==> config.mk <==
export PLATFORM = asap7
export DESIGN_NAME = vga_scan_gen_flat
export DESIGN_NICKNAME = d
export VERILOG_FILES = /design/src/rtl/vga_scan_gen_if.sv /design/src/rtl/vga_scan_gen.sv /design/src/flat_wrapper.sv
export SDC_FILE = /design/constraint.sdc
export NUM_CORES = 1
export LEC_CHECK = 0
export ABC_AREA = 1
export BUFFER_PORTS_ARGS = -buffer_cell BUFx4_ASAP7_75t_R
export CAP_MARGIN = 40
export CORE_UTILIZATION = 56
export CORNER = TC
export CTS_BUF_LIST = BUFx4_ASAP7_75t_R BUFx8_ASAP7_75t_R BUFx16f_ASAP7_75t_R
export DETAILED_ROUTE_END_ITERATION = 16
export GPL_ROUTABILITY_DRIVEN = 0
export GPL_TIMING_DRIVEN = 0
export PLACE_DENSITY = 0.87
export SYNTH_ARGS = -nofsm -noshare
export SYNTH_HDL_FRONTEND = slang
export SYNTH_SLANG_ARGS = --single-unit
==> constraint.sdc <==
# times in ps, capacitances in fF
create_clock -name clk -period 370 [get_ports clk]
set_input_delay 74 -clock clk [delete_from_list [all_inputs] [get_ports clk]]
set_output_delay 74 -clock clk [all_outputs]
set_load 2 [all_outputs]
==> src/rtl/vga_scan_gen_if.sv <==
// ---------------------------------------------------------------------------
// vga_scan_gen_if
//   Raster scan bus produced by vga_scan_gen and consumed by the overlay and
//   text renderers.
//   Signals:
//     x, y         current pixel coordinate (h_cnt / v_cnt, not clamped)
//     video_on     coordinate lies inside the visible area
//     hsync/vsync  sync outputs at the configured polarity
//     pix_tick     last system clock of the current pixel period
//     line_start   one-clk strobe at the start of every line
//     frame_start  one-clk strobe at the start of every frame
//     frame_cnt    frames completed since reset (wraps)
//   Modports: master (generator drives), slave (renderers observe).
// ---------------------------------------------------------------------------
interface vga_scan_gen_if;
   logic [9:0] x;
   logic [9:0] y;
   logic       video_on;
   logic       hsync;
   logic       vsync;
   logic       pix_tick;
   logic       line_start;
   logic       frame_start;
   logic [7:0] frame_cnt;

   modport master (
      output x, y, video_on, hsync, vsync,
      output pix_tick, line_start, frame_start, frame_cnt
   );

   modport slave (
      input x, y, video_on, hsync, vsync,
      input pix_tick, line_start, frame_start, frame_cnt
   );
endinterface

==> src/rtl/vga_scan_gen.sv <==
// ---------------------------------------------------------------------------
// vga_scan_gen
//   Raster timing generator. Divides clk down to the pixel rate, runs the
//   horizontal/vertical counters and decodes sync, blanking and line/frame
//   strobes for the renderers and game logic.
//   Ports:
//     clk      system clock, all state on the rising edge
//     reset    synchronous, active-high reset
//     scan_o   raster scan bus (vga_scan_gen_if.master)
// ---------------------------------------------------------------------------
module vga_scan_gen #(
   parameter int H_ACTIVE = 640,
   parameter int H_FP     = 16,
   parameter int H_SYNC   = 96,
   parameter int H_BP     = 48,
   parameter int V_ACTIVE = 480,
   parameter int V_FP     = 10,
   parameter int V_SYNC   = 2,
   parameter int V_BP     = 33,
   parameter int CLK_DIV  = 4,
   parameter bit SYNC_POL = 1'b0
) (
   input  logic           clk,
   input  logic           reset,
   vga_scan_gen_if.master scan_o
);

   localparam int H_TOTAL = H_ACTIVE + H_FP + H_SYNC + H_BP;
   localparam int V_TOTAL = V_ACTIVE + V_FP + V_SYNC + V_BP;

   localparam logic [9:0] H_LAST   = 10'(H_TOTAL - 1);
   localparam logic [9:0] V_LAST   = 10'(V_TOTAL - 1);
   localparam logic [9:0] H_VIS    = 10'(H_ACTIVE);
   localparam logic [9:0] V_VIS    = 10'(V_ACTIVE);
   localparam logic [9:0] HS_FIRST = 10'(H_ACTIVE + H_FP);
   localparam logic [9:0] HS_LAST  = 10'(H_ACTIVE + H_FP + H_SYNC - 1);
   localparam logic [9:0] VS_FIRST = 10'(V_ACTIVE + V_FP);
   localparam logic [9:0] VS_LAST  = 10'(V_ACTIVE + V_FP + V_SYNC - 1);

   // A divide-by-1 still needs a one-bit counter that simply stays at zero.
   localparam int              DIV_W    = (CLK_DIV > 1) ? $clog2(CLK_DIV) : 1;
   localparam logic [DIV_W-1:0] DIV_LAST = DIV_W'(CLK_DIV - 1);

   logic [DIV_W-1:0] div_cnt_q, div_cnt_d;
   logic [9:0]       h_cnt_q,   h_cnt_d;
   logic [9:0]       v_cnt_q,   v_cnt_d;
   logic             line_start_q,  line_start_d;
   logic             frame_start_q, frame_start_d;
   logic [7:0]       frame_cnt_q,   frame_cnt_d;

   logic pix_tick;
   logic h_last;
   logic v_last;

   // NOTE: every signal written here gets a default first so no path leaves it
   // unassigned; otherwise synthesis infers a latch.
   always_comb begin
      pix_tick  = (div_cnt_q == DIV_LAST);
      h_last    = (h_cnt_q == H_LAST);
      v_last    = (v_cnt_q == V_LAST);

      div_cnt_d = pix_tick ? '0 : div_cnt_q + DIV_W'(1);
      h_cnt_d   = h_cnt_q;
      v_cnt_d   = v_cnt_q;

      // Counters only move on the pixel tick and hold otherwise.
      if (pix_tick) begin
         if (h_last) begin
            h_cnt_d = '0;
            v_cnt_d = v_last ? '0 : v_cnt_q + 10'd1;
         end else begin
            h_cnt_d = h_cnt_q + 10'd1;
         end
      end

      // Strobes are registered, so they appear on the clk after the wrap.
      line_start_d  = pix_tick & h_last;
      frame_start_d = pix_tick & h_last & v_last;
      frame_cnt_d   = frame_cnt_q + {7'd0, frame_start_d};
   end

   // NOTE: sequential state uses non-blocking assignments so every register
   // samples the pre-edge values regardless of statement order.
   always_ff @(posedge clk) begin
      if (reset) begin
         // A strobe pending in the reset cycle is discarded here.
         div_cnt_q     <= '0;
         h_cnt_q       <= '0;
         v_cnt_q       <= '0;
         line_start_q  <= 1'b0;
         frame_start_q <= 1'b0;
         frame_cnt_q   <= '0;
      end else begin
         div_cnt_q     <= div_cnt_d;
         h_cnt_q       <= h_cnt_d;
         v_cnt_q       <= v_cnt_d;
         line_start_q  <= line_start_d;
         frame_start_q <= frame_start_d;
         frame_cnt_q   <= frame_cnt_d;
      end
   end

   // Coordinate-derived outputs decode the counter registers directly, so all
   // of them change on the same clk edge.
   assign scan_o.x           = h_cnt_q;
   assign scan_o.y           = v_cnt_q;
   assign scan_o.video_on    = (h_cnt_q < H_VIS) && (v_cnt_q < V_VIS);
   assign scan_o.hsync       = ((h_cnt_q >= HS_FIRST) && (h_cnt_q <= HS_LAST)) ?
                               SYNC_POL : ~SYNC_POL;
   assign scan_o.vsync       = ((v_cnt_q >= VS_FIRST) && (v_cnt_q <= VS_LAST)) ?
                               SYNC_POL : ~SYNC_POL;
   assign scan_o.pix_tick    = pix_tick;
   assign scan_o.line_start  = line_start_q;
   assign scan_o.frame_start = frame_start_q;
   assign scan_o.frame_cnt   = frame_cnt_q;

endmodule

==> src/flat_wrapper.sv <==
// flat-port wrapper written by rule: the top's interface ports become plain ports
module vga_scan_gen_flat 
#(
   parameter int H_ACTIVE = 640,
   parameter int H_FP     = 16,
   parameter int H_SYNC   = 96,
   parameter int H_BP     = 48,
   parameter int V_ACTIVE = 480,
   parameter int V_FP     = 10,
   parameter int V_SYNC   = 2,
   parameter int V_BP     = 33,
   parameter int CLK_DIV  = 4,
   parameter bit SYNC_POL = 1'b0
)
  (clk, reset, scan_o_x, scan_o_y, scan_o_video_on, scan_o_hsync, scan_o_vsync, scan_o_pix_tick, scan_o_line_start, scan_o_frame_start, scan_o_frame_cnt);
  vga_scan_gen_if scan_o_i ();
  input  logic clk;
  input  logic reset;
  output wire logic [$bits(scan_o_i.x)-1:0] scan_o_x;
  output wire logic [$bits(scan_o_i.y)-1:0] scan_o_y;
  output wire logic [$bits(scan_o_i.video_on)-1:0] scan_o_video_on;
  output wire logic [$bits(scan_o_i.hsync)-1:0] scan_o_hsync;
  output wire logic [$bits(scan_o_i.vsync)-1:0] scan_o_vsync;
  output wire logic [$bits(scan_o_i.pix_tick)-1:0] scan_o_pix_tick;
  output wire logic [$bits(scan_o_i.line_start)-1:0] scan_o_line_start;
  output wire logic [$bits(scan_o_i.frame_start)-1:0] scan_o_frame_start;
  output wire logic [$bits(scan_o_i.frame_cnt)-1:0] scan_o_frame_cnt;
  assign scan_o_x = scan_o_i.x;
  assign scan_o_y = scan_o_i.y;
  assign scan_o_video_on = scan_o_i.video_on;
  assign scan_o_hsync = scan_o_i.hsync;
  assign scan_o_vsync = scan_o_i.vsync;
  assign scan_o_pix_tick = scan_o_i.pix_tick;
  assign scan_o_line_start = scan_o_i.line_start;
  assign scan_o_frame_start = scan_o_i.frame_start;
  assign scan_o_frame_cnt = scan_o_i.frame_cnt;
  vga_scan_gen #(.H_ACTIVE(H_ACTIVE), .H_FP(H_FP), .H_SYNC(H_SYNC), .H_BP(H_BP), .V_ACTIVE(V_ACTIVE), .V_FP(V_FP), .V_SYNC(V_SYNC), .V_BP(V_BP), .CLK_DIV(CLK_DIV), .SYNC_POL(SYNC_POL)) u_core (.clk(clk), .reset(reset), .scan_o(scan_o_i));
endmodule
==> reports/summary.txt, run 1 <==
vias per cell: 5.95
Cell Rows: 24
Die Footprint: 76.3 sq um
Slew @ Worst Pin: 81.2 ps
Adder-Cell Fraction of Synth Area: 0
worst path required time: 296 ps
top-area cell type share of the netlist area: 0.367
RSZ-0062 raised after global routing: no
FF-to-FF Start: u_core.div_cnt_q[0]
delay of the slowest critical-path stage: 68 ps
wire per inst: 1.42 um
Avg Cell Area, Syn: 0.119 sq um
All-Layer GR Usage: 0.0753
Post-Syn Nets: 216
Port Buf Inserts: 34
Area after DPL: 30.3 sq um
Critical Path Fanout Max: 4
# setup viols final: 0
kind of start point of the critical path: flop
M3 wire length: 209 um
commonest cells after routing, fill and taps aside: INVx1 (41), BUFx4 (40), DFFHQNx1 (32), NOR2x1 (28)
TritonCTS clock tree: done
setup_tns: 0 ps
CP max-delay cell: DFFHQNx1
CTS buffer count: 5
GRT overflow: 0
number of global-route vias before repair: 1726
clock skew: 3.43 ps
crit path from: u_core.scan_o.y[9]
crit path capture type: primary output
Layout area overhead: 22.1%
Worst EP arrival: 268 ps
run status: finished clean
ANT cells: 0
Detailed Route Iter0 Violations: 25
DRT antenna net count: 0
Placed Instances: 296
DR WL M4: 27 um
synth top area cells: DFFHQNx1 (37%), NOR2x1 (9.6%), AND3x1 (7.9%)
Period minus WS final: 342 ps
Crit path top cell by count: OR5x1
largest net degree at the start of global routing: 11
cell taking the most area after synthesis: DFFHQNx1
total wire length: 431 um
worst skew pair latency: 55 ps
final hold violations: 0
largest family of logic cells by synthesized area: simple AND/OR/NAND/NOR gates
max-slew violations: 0
CTS Root Cell: BUFx4
CTS max path bufs: 2
number of distinct library cells after synthesis: 26
min-delay src: reset
Die Wd: 8.74 um
FF+latch count, synth: 32
via count: 1808
Mapped Area: 25.4 sq um
crit path kind: flop to primary output
VDD IR max: 1.50 mV
post-route cell area: 31.0 sq um
clk sinks: 32
# fillers: 232
final worst-path cycle share: 0.924
post-synthesis compound-gate area fraction: 0.0924
CP Cell Sequence: INVx1 > OR5x1 > OR5x1 > BUFx4
maxcap violations: 0
DRC: 0
wl on M2: 172 um
IO Count: 36
Leak: 30.1 nW
H-Tree Depth: 2
post-CTS setup buffers: 0
hpwl dp: 348 um
max_slew headroom: 0.746
P per Cell Area: 5700 nW/um^2
first-pass GRT wire length: 735 um
Yosys warning count: 1
Initial Util: 0.586
layout cell share with drive strength beyond 1: 0.270
post-route non-filler standard cell count: 304
1st-pass router iterations: 2
CORE AREA: 43.4 sq um
Hold Path Class: primary input to flop
Die Span Y: 8.74 um
hold buffer count at CTS: 0
Simple-Gate Fraction of Synth Area: 0.446
post-cts gate resize count: 0
fin nets: 257
cell count after synthesis: 214
highest clock rate: 2920 MHz
clk slew on worst S/H paths: 21 ps
commonest non-fill, non-tap cell in the layout: INVx1
Seq/Total Area, Yosys: 0.367
xor/xnor share of the synthesized area: 0.00631
per-layer routing:
metal  GRT usage  up-vias  part of all wire
M1             -      753                 -
M2         0.160      950              0.40
M3         0.147       78              0.48
M4        0.0306       27             0.063
M5        0.0314        0             0.049
M6             0        0                 0
M7             0        -                 0
final cells by class:
type | instances | area, sq um | area share
Clock inverter | 2 | 0.131 | 0.00423
Sequential cell | 32 | 9.33 | 0.301
Timing Repair Buffer | 34 | 3.47 | 0.112
Clock buffer | 6 | 0.612 | 0.0197
Multi-Input combinational cell | 134 | 13.8 | 0.446
Inverter | 46 | 2.10 | 0.0677
Buffer | 2 | 0.146 | 0.00470
Tap cell | 48 | 1.40 | 0.0451
kinds of logic (layout without fill, tap and decap cells):
family,Yosys count,count (layout)
AO/OA/AOI/OAI,21,21
flip-flops,32,32
buffers and inverters,48,90
AND/OR/NAND/NOR,112,112
XOR/XNOR,1,1
state kept, by name, summed over array words and instances (netlist names):
register	count
u_core.scan_o.x	10
u_core.scan_o.line_start	1
u_core.scan_o.frame_cnt	8
u_core.scan_o.frame_start	1
u_core.scan_o.y	10
u_core.div_cnt_q	2
report_power, final:
group	switching, mW	internal [mW]	leakage [nW]	total, mW
Clock	0.0355	0.0309	0.844	0.0664
Sequential	0.00107	0.103	7.01	0.104
Combinational	0.00390	0.00239	22.2	0.00631
Total	0.0405	0.136	30.1	0.177
synth_stat cells (all sizes together):
master / number
OA211: 2
DFFHQN: 32
OR2: 1
AND3: 23
BUF: 2
OR5: 2
AND4: 2
AO22: 1
NAND2: 26
AO21: 8
OR3: 4
AOI211: 2
AND2: 10
XOR2: 1
INV: 46
OAI21: 2
NOR2: 30
AOI21: 5
AO32: 1
NOR3: 4
NAND3: 10
final timing paths:
check,to,slack [ps],cells past startpoint
worst max register to register,u_core.scan_o.y[7],73,8
worst min register to register,u_core.scan_o.frame_cnt[4],58,1
worst min-delay path,u_core.scan_o.frame_cnt[7],43,2
worst max-delay path,scan_o_vsync,28,4
per-stage QoR:
step / setup WS, ps / util / total power [mW] / hold slack [ps]
floorplan: 94.4 / - / 0.113 / 55.6
global placement: 78.4 / 0.698 / 0.115 / 57.1
detailed placement: 77.1 / 0.698 / 0.115 / 58.9
CTS: 27.7 / 0.715 / 0.177 / 42.2
global route: 20.6 / 0.715 / 0.181 / 42.1
finish: 28.1 / 0.715 / 0.177 / 43.2
critical path: cells and delay by family, from the launching register on:
kind	cells	cell delay, ps
AND/OR/NAND/NOR	2	93
flip-flops	1	68
buffers and inverters	2	53
No activity file was read; power rests on OpenSTA's default activity.
==> inputs of run 2 (changes only) <==
--- a/config.mk
+++ b/config.mk
@@ -5,10 +5,10 @@
 export SDC_FILE = /design/constraint.sdc
 export NUM_CORES = 1
 export LEC_CHECK = 0
-export ABC_AREA = 1
-export BUFFER_PORTS_ARGS = -buffer_cell BUFx4_ASAP7_75t_R
+export ABC_AREA = 0
+export BUFFER_PORTS_ARGS = -buffer_cell BUFx2_ASAP7_75t_R
 export CAP_MARGIN = 40
-export CORE_UTILIZATION = 56
+export CORE_UTILIZATION = 55
 export CORNER = TC
 export CTS_BUF_LIST = BUFx4_ASAP7_75t_R BUFx8_ASAP7_75t_R BUFx16f_ASAP7_75t_R
 export DETAILED_ROUTE_END_ITERATION = 16
==> reports/summary.txt, run 2 <==
synth top area cells: DFFHQNx1 (41%), XNOR2x2 (8.5%), AND2x2 (6.9%) (was DFFHQNx1 (37%), NOR2x1 (9.6%), AND3x1 (7.9%))
Simple-Gate Fraction of Synth Area: 0.334 (was 0.446)
P per Cell Area: 6510 nW/um^2 (was 5700 nW/um^2)
Net Sw Frac: 0.214 (was 0.229)
H-Tree Depth: 2 (unchanged)
Hold Path Class: primary input to flop (unchanged)
fin nets: 224 (was 257)
TritonCTS clock tree: done (unchanged)
commonest non-fill, non-tap cell in the layout: BUFx2 (was INVx1)
Die Wd: 8.43 um (was 8.74 um)
CTS max path bufs: 2 (unchanged)
Clock Power Share: 0.386 (was 0.376)
number of global-route vias before repair: 1518 (was 1726)
max_slew headroom: 0.804 (was 0.746)
largest family of logic cells by synthesized area: simple AND/OR/NAND/NOR gates (unchanged)
Post-Syn Nets: 182 (was 216)
layout cell share with drive strength beyond 1: 0.399 (was 0.270)
run status: finished clean (unchanged)
hold buffer count at CTS: 0 (unchanged)
first-pass GRT wire length: 628 um (was 735 um)
IO Count: 36 (unchanged)
Port Buf Inserts: 35 (was 34)
1st-pass router iterations: 2 (unchanged)
Critical Path Fanout Max: 10 (was 4)
clk slew on worst S/H paths: 20 ps (was 21 ps)
Worst EP arrival: 366 ps (was 268 ps)
cell count after synthesis: 180 (was 214)
Mapped Area: 22.8 sq um (was 25.4 sq um)
CP max-delay cell: DFFHQNx1 (unchanged)
clk sinks: 32 (unchanged)
highest clock rate: 3090 MHz (was 2920 MHz)
maxcap violations: 0 (unchanged)
Leak: 27.9 nW (was 30.1 nW)
CORE AREA: 39.6 sq um (was 43.4 sq um)
number of distinct library cells after synthesis: 21 (was 26)
Seq/Total Area, Yosys: 0.410 (was 0.367)
Layout area overhead: 20.6% (was 22.1%)
wl on M2: 141 um (was 172 um)
via count: 1593 (was 1808)
Die Footprint: 71.1 sq um (was 76.3 sq um)
clock skew: 3.32 ps (was 3.43 ps)
crit path capture type: flop (was primary output)
post-CTS setup buffers: 0 (unchanged)
setup_tns: 0 ps (unchanged)
DRT antenna net count: 0 (unchanged)
vias per cell: 5.92 (was 5.95)
total wire length: 373 um (was 431 um)
worst skew pair latency: 54 ps (was 55 ps)
Comb pwr share: 0.033 (was 0.036)
ANT cells: 0 (unchanged)
CTS buffer count: 5 (unchanged)
# fillers: 222 (was 232)
total power: 0.179 mW (was 0.177 mW)
Adder-Cell Fraction of Synth Area: 0 (unchanged)
top-area cell type share of the netlist area: 0.410 (was 0.367)
DRC: 0 (unchanged)
VDD IR max: 2.04 mV (was 1.50 mV)
Crit path top cell by count: OR5x1 (unchanged)
hpwl dp: 294 um (was 348 um)
M3 wire length: 173 um (was 209 um)
post-synthesis compound-gate area fraction: 0.0647 (was 0.0924)
DR WL M4: 39 um (was 27 um)
synth cell count leaders: DFFHQNx1 (32), INVx1 (32), AND2x2 (18) (was INVx1 (41), DFFHQNx1 (32), NOR2x1 (28))
Detailed Route Iter0 Violations: 19 (was 25)
crit path kind: flop to flop (was flop to primary output)
FF+latch count, synth: 32 (unchanged)
Slew @ Worst Pin: 62.8 ps (was 81.2 ps)
cell taking the most area after synthesis: DFFHQNx1 (unchanged)
Initial Util: 0.576 (was 0.586)
CP Cell Sequence: OR5x1 > OR3x1 > BUFx3 > OR5x1 > BUFx6f > OR4x1 > NAND2x1 (was INVx1 > OR5x1 > OR5x1 > BUFx4)
Placed Instances: 261 (was 296)
Seq pwr share: 0.582 (was 0.589)
max-slew violations: 0 (unchanged)
switching pwr: 0.0383 mW (was 0.0405 mW)
post-route non-filler standard cell count: 269 (was 304)
top sig layer: M5 (unchanged)
final hold violations: 0 (unchanged)
All-Layer GR Usage: 0.0704 (was 0.0753)
kind of start point of the critical path: flop (unchanged)
GRT overflow: 0 (unchanged)
RSZ-0062 raised after global routing: no (unchanged)
Die Span Y: 8.43 um (was 8.74 um)
Cell Rows: 23 (was 24)
Hold WS: 40.2 ps (was 43.2 ps)
internal power: 0.140 mW (was 0.136 mW)
xor/xnor share of the synthesized area: 0.107 (was 0.00631)
Avg Cell Area, Syn: 0.127 sq um (was 0.119 sq um)
post-cts gate resize count: 0 (unchanged)
dominant synthesized flop cell: DFFHQNx1 (unchanged)
Area after DPL: 26.7 sq um (was 30.3 sq um)
# setup viols final: 0 (unchanged)
Period minus WS final: 323 ps (was 342 ps)
post-route cell area: 27.5 sq um (was 31.0 sq um)
worst path required time: 413 ps (was 296 ps)
delay of the slowest critical-path stage: 66 ps (was 68 ps)
final worst-path cycle share: 0.873 (was 0.924)
CTS Root Cell: BUFx4 (unchanged)
commonest cells after routing, fill and taps aside: BUFx2 (38), INVx1 (32), DFFHQNx1 (32), AND2x2 (18), OR3x1 (14) (was INVx1 (41), BUFx4 (40), DFFHQNx1 (32), NOR2x1 (28))
largest net degree at the start of global routing: 11 (unchanged)
Yosys warning count: 1 (unchanged)
asr flop ratio synth: 0 (unchanged)
wire per inst: 1.39 um (was 1.42 um)
-- run 2: changes by cell type in the layout (fill, tap and decap cells not counted), sizes merged, moves of 6 or more --
cell	delta
OR3	+10
OAI21	+6
AND2	+8
NOR2	-24
OR5	+8
AND3	-12
XNOR2	+14
OR4	+9
AO21	-6
INV	-14
NAND3	-10
NAND2	-18
-- run 2: through the flow --
stage,worst slack [ps],util
after global routing,39.0,0.694
after detailed placement,44.0,0.674
after global placement,45.5,0.674
after floorplan,55.1,-
final,46.9,0.694
after CTS,45.9,0.694
-- run 2: logic make-up after synthesis --
family,count (synthesis)
flops,32
compound gates,13
xor+xnor,15
buf+inv,38
simple gates,82
-- run 2: worst max-delay path: cells and delay by family, from the launching register on --
family | cells | cell delay [ps]
flops | 1 | 66
simple gates | 5 | 193
buf+inv | 2 | 50
-- run 2: area by class of cell --
class | count | area [sq um] | share of cell area
buffer | 6 | 0.539 | 0.0196
clock buffer | 6 | 0.685 | 0.0249
clock inverter | 2 | 0.117 | 0.00425
inverter | 32 | 1.40 | 0.0510
multi-input combinational | 110 | 11.5 | 0.419
sequential | 32 | 9.33 | 0.340
tap | 46 | 1.34 | 0.0488
timing repair buffer | 35 | 2.55 | 0.0929
-- run 2: layer usage --
metal / vias to the layer above / global-route usage
M4: 29 / 0.0378
M7: - / 0
M6: 0 / 0
M2: 815 / 0.147
M3: 79 / 0.135
M5: 0 / 0.0271
M1: 670 / -
-- run 2: final timing paths --
check                        startpoint                         end  slack [ps]  cells past startpoint
max                 u_core.div_cnt_q[1]  u_core.scan_o.frame_cnt[7]          47                      7
min                               reset   u_core.scan_o.frame_start          40                      2
max reg2reg         u_core.div_cnt_q[1]  u_core.scan_o.frame_cnt[7]          47                      7
min reg2reg  u_core.scan_o.frame_cnt[6]  u_core.scan_o.frame_cnt[6]          57                      1
-- run 2: power groups by stage --
stage / Clock [mW] / Sequential (mW) / Combinational [mW]
4_1_cts: 0.0697 / 0.104 / 0.00587
3_3_place_gp: 0 / 0.108 / 0.00580
3_5_place_dp: 0 / 0.108 / 0.00587
5_1_grt: 0.0731 / 0.104 / 0.00611
2_1_floorplan: 0 / 0.108 / 0.00445
6_report: 0.0690 / 0.104 / 0.00583
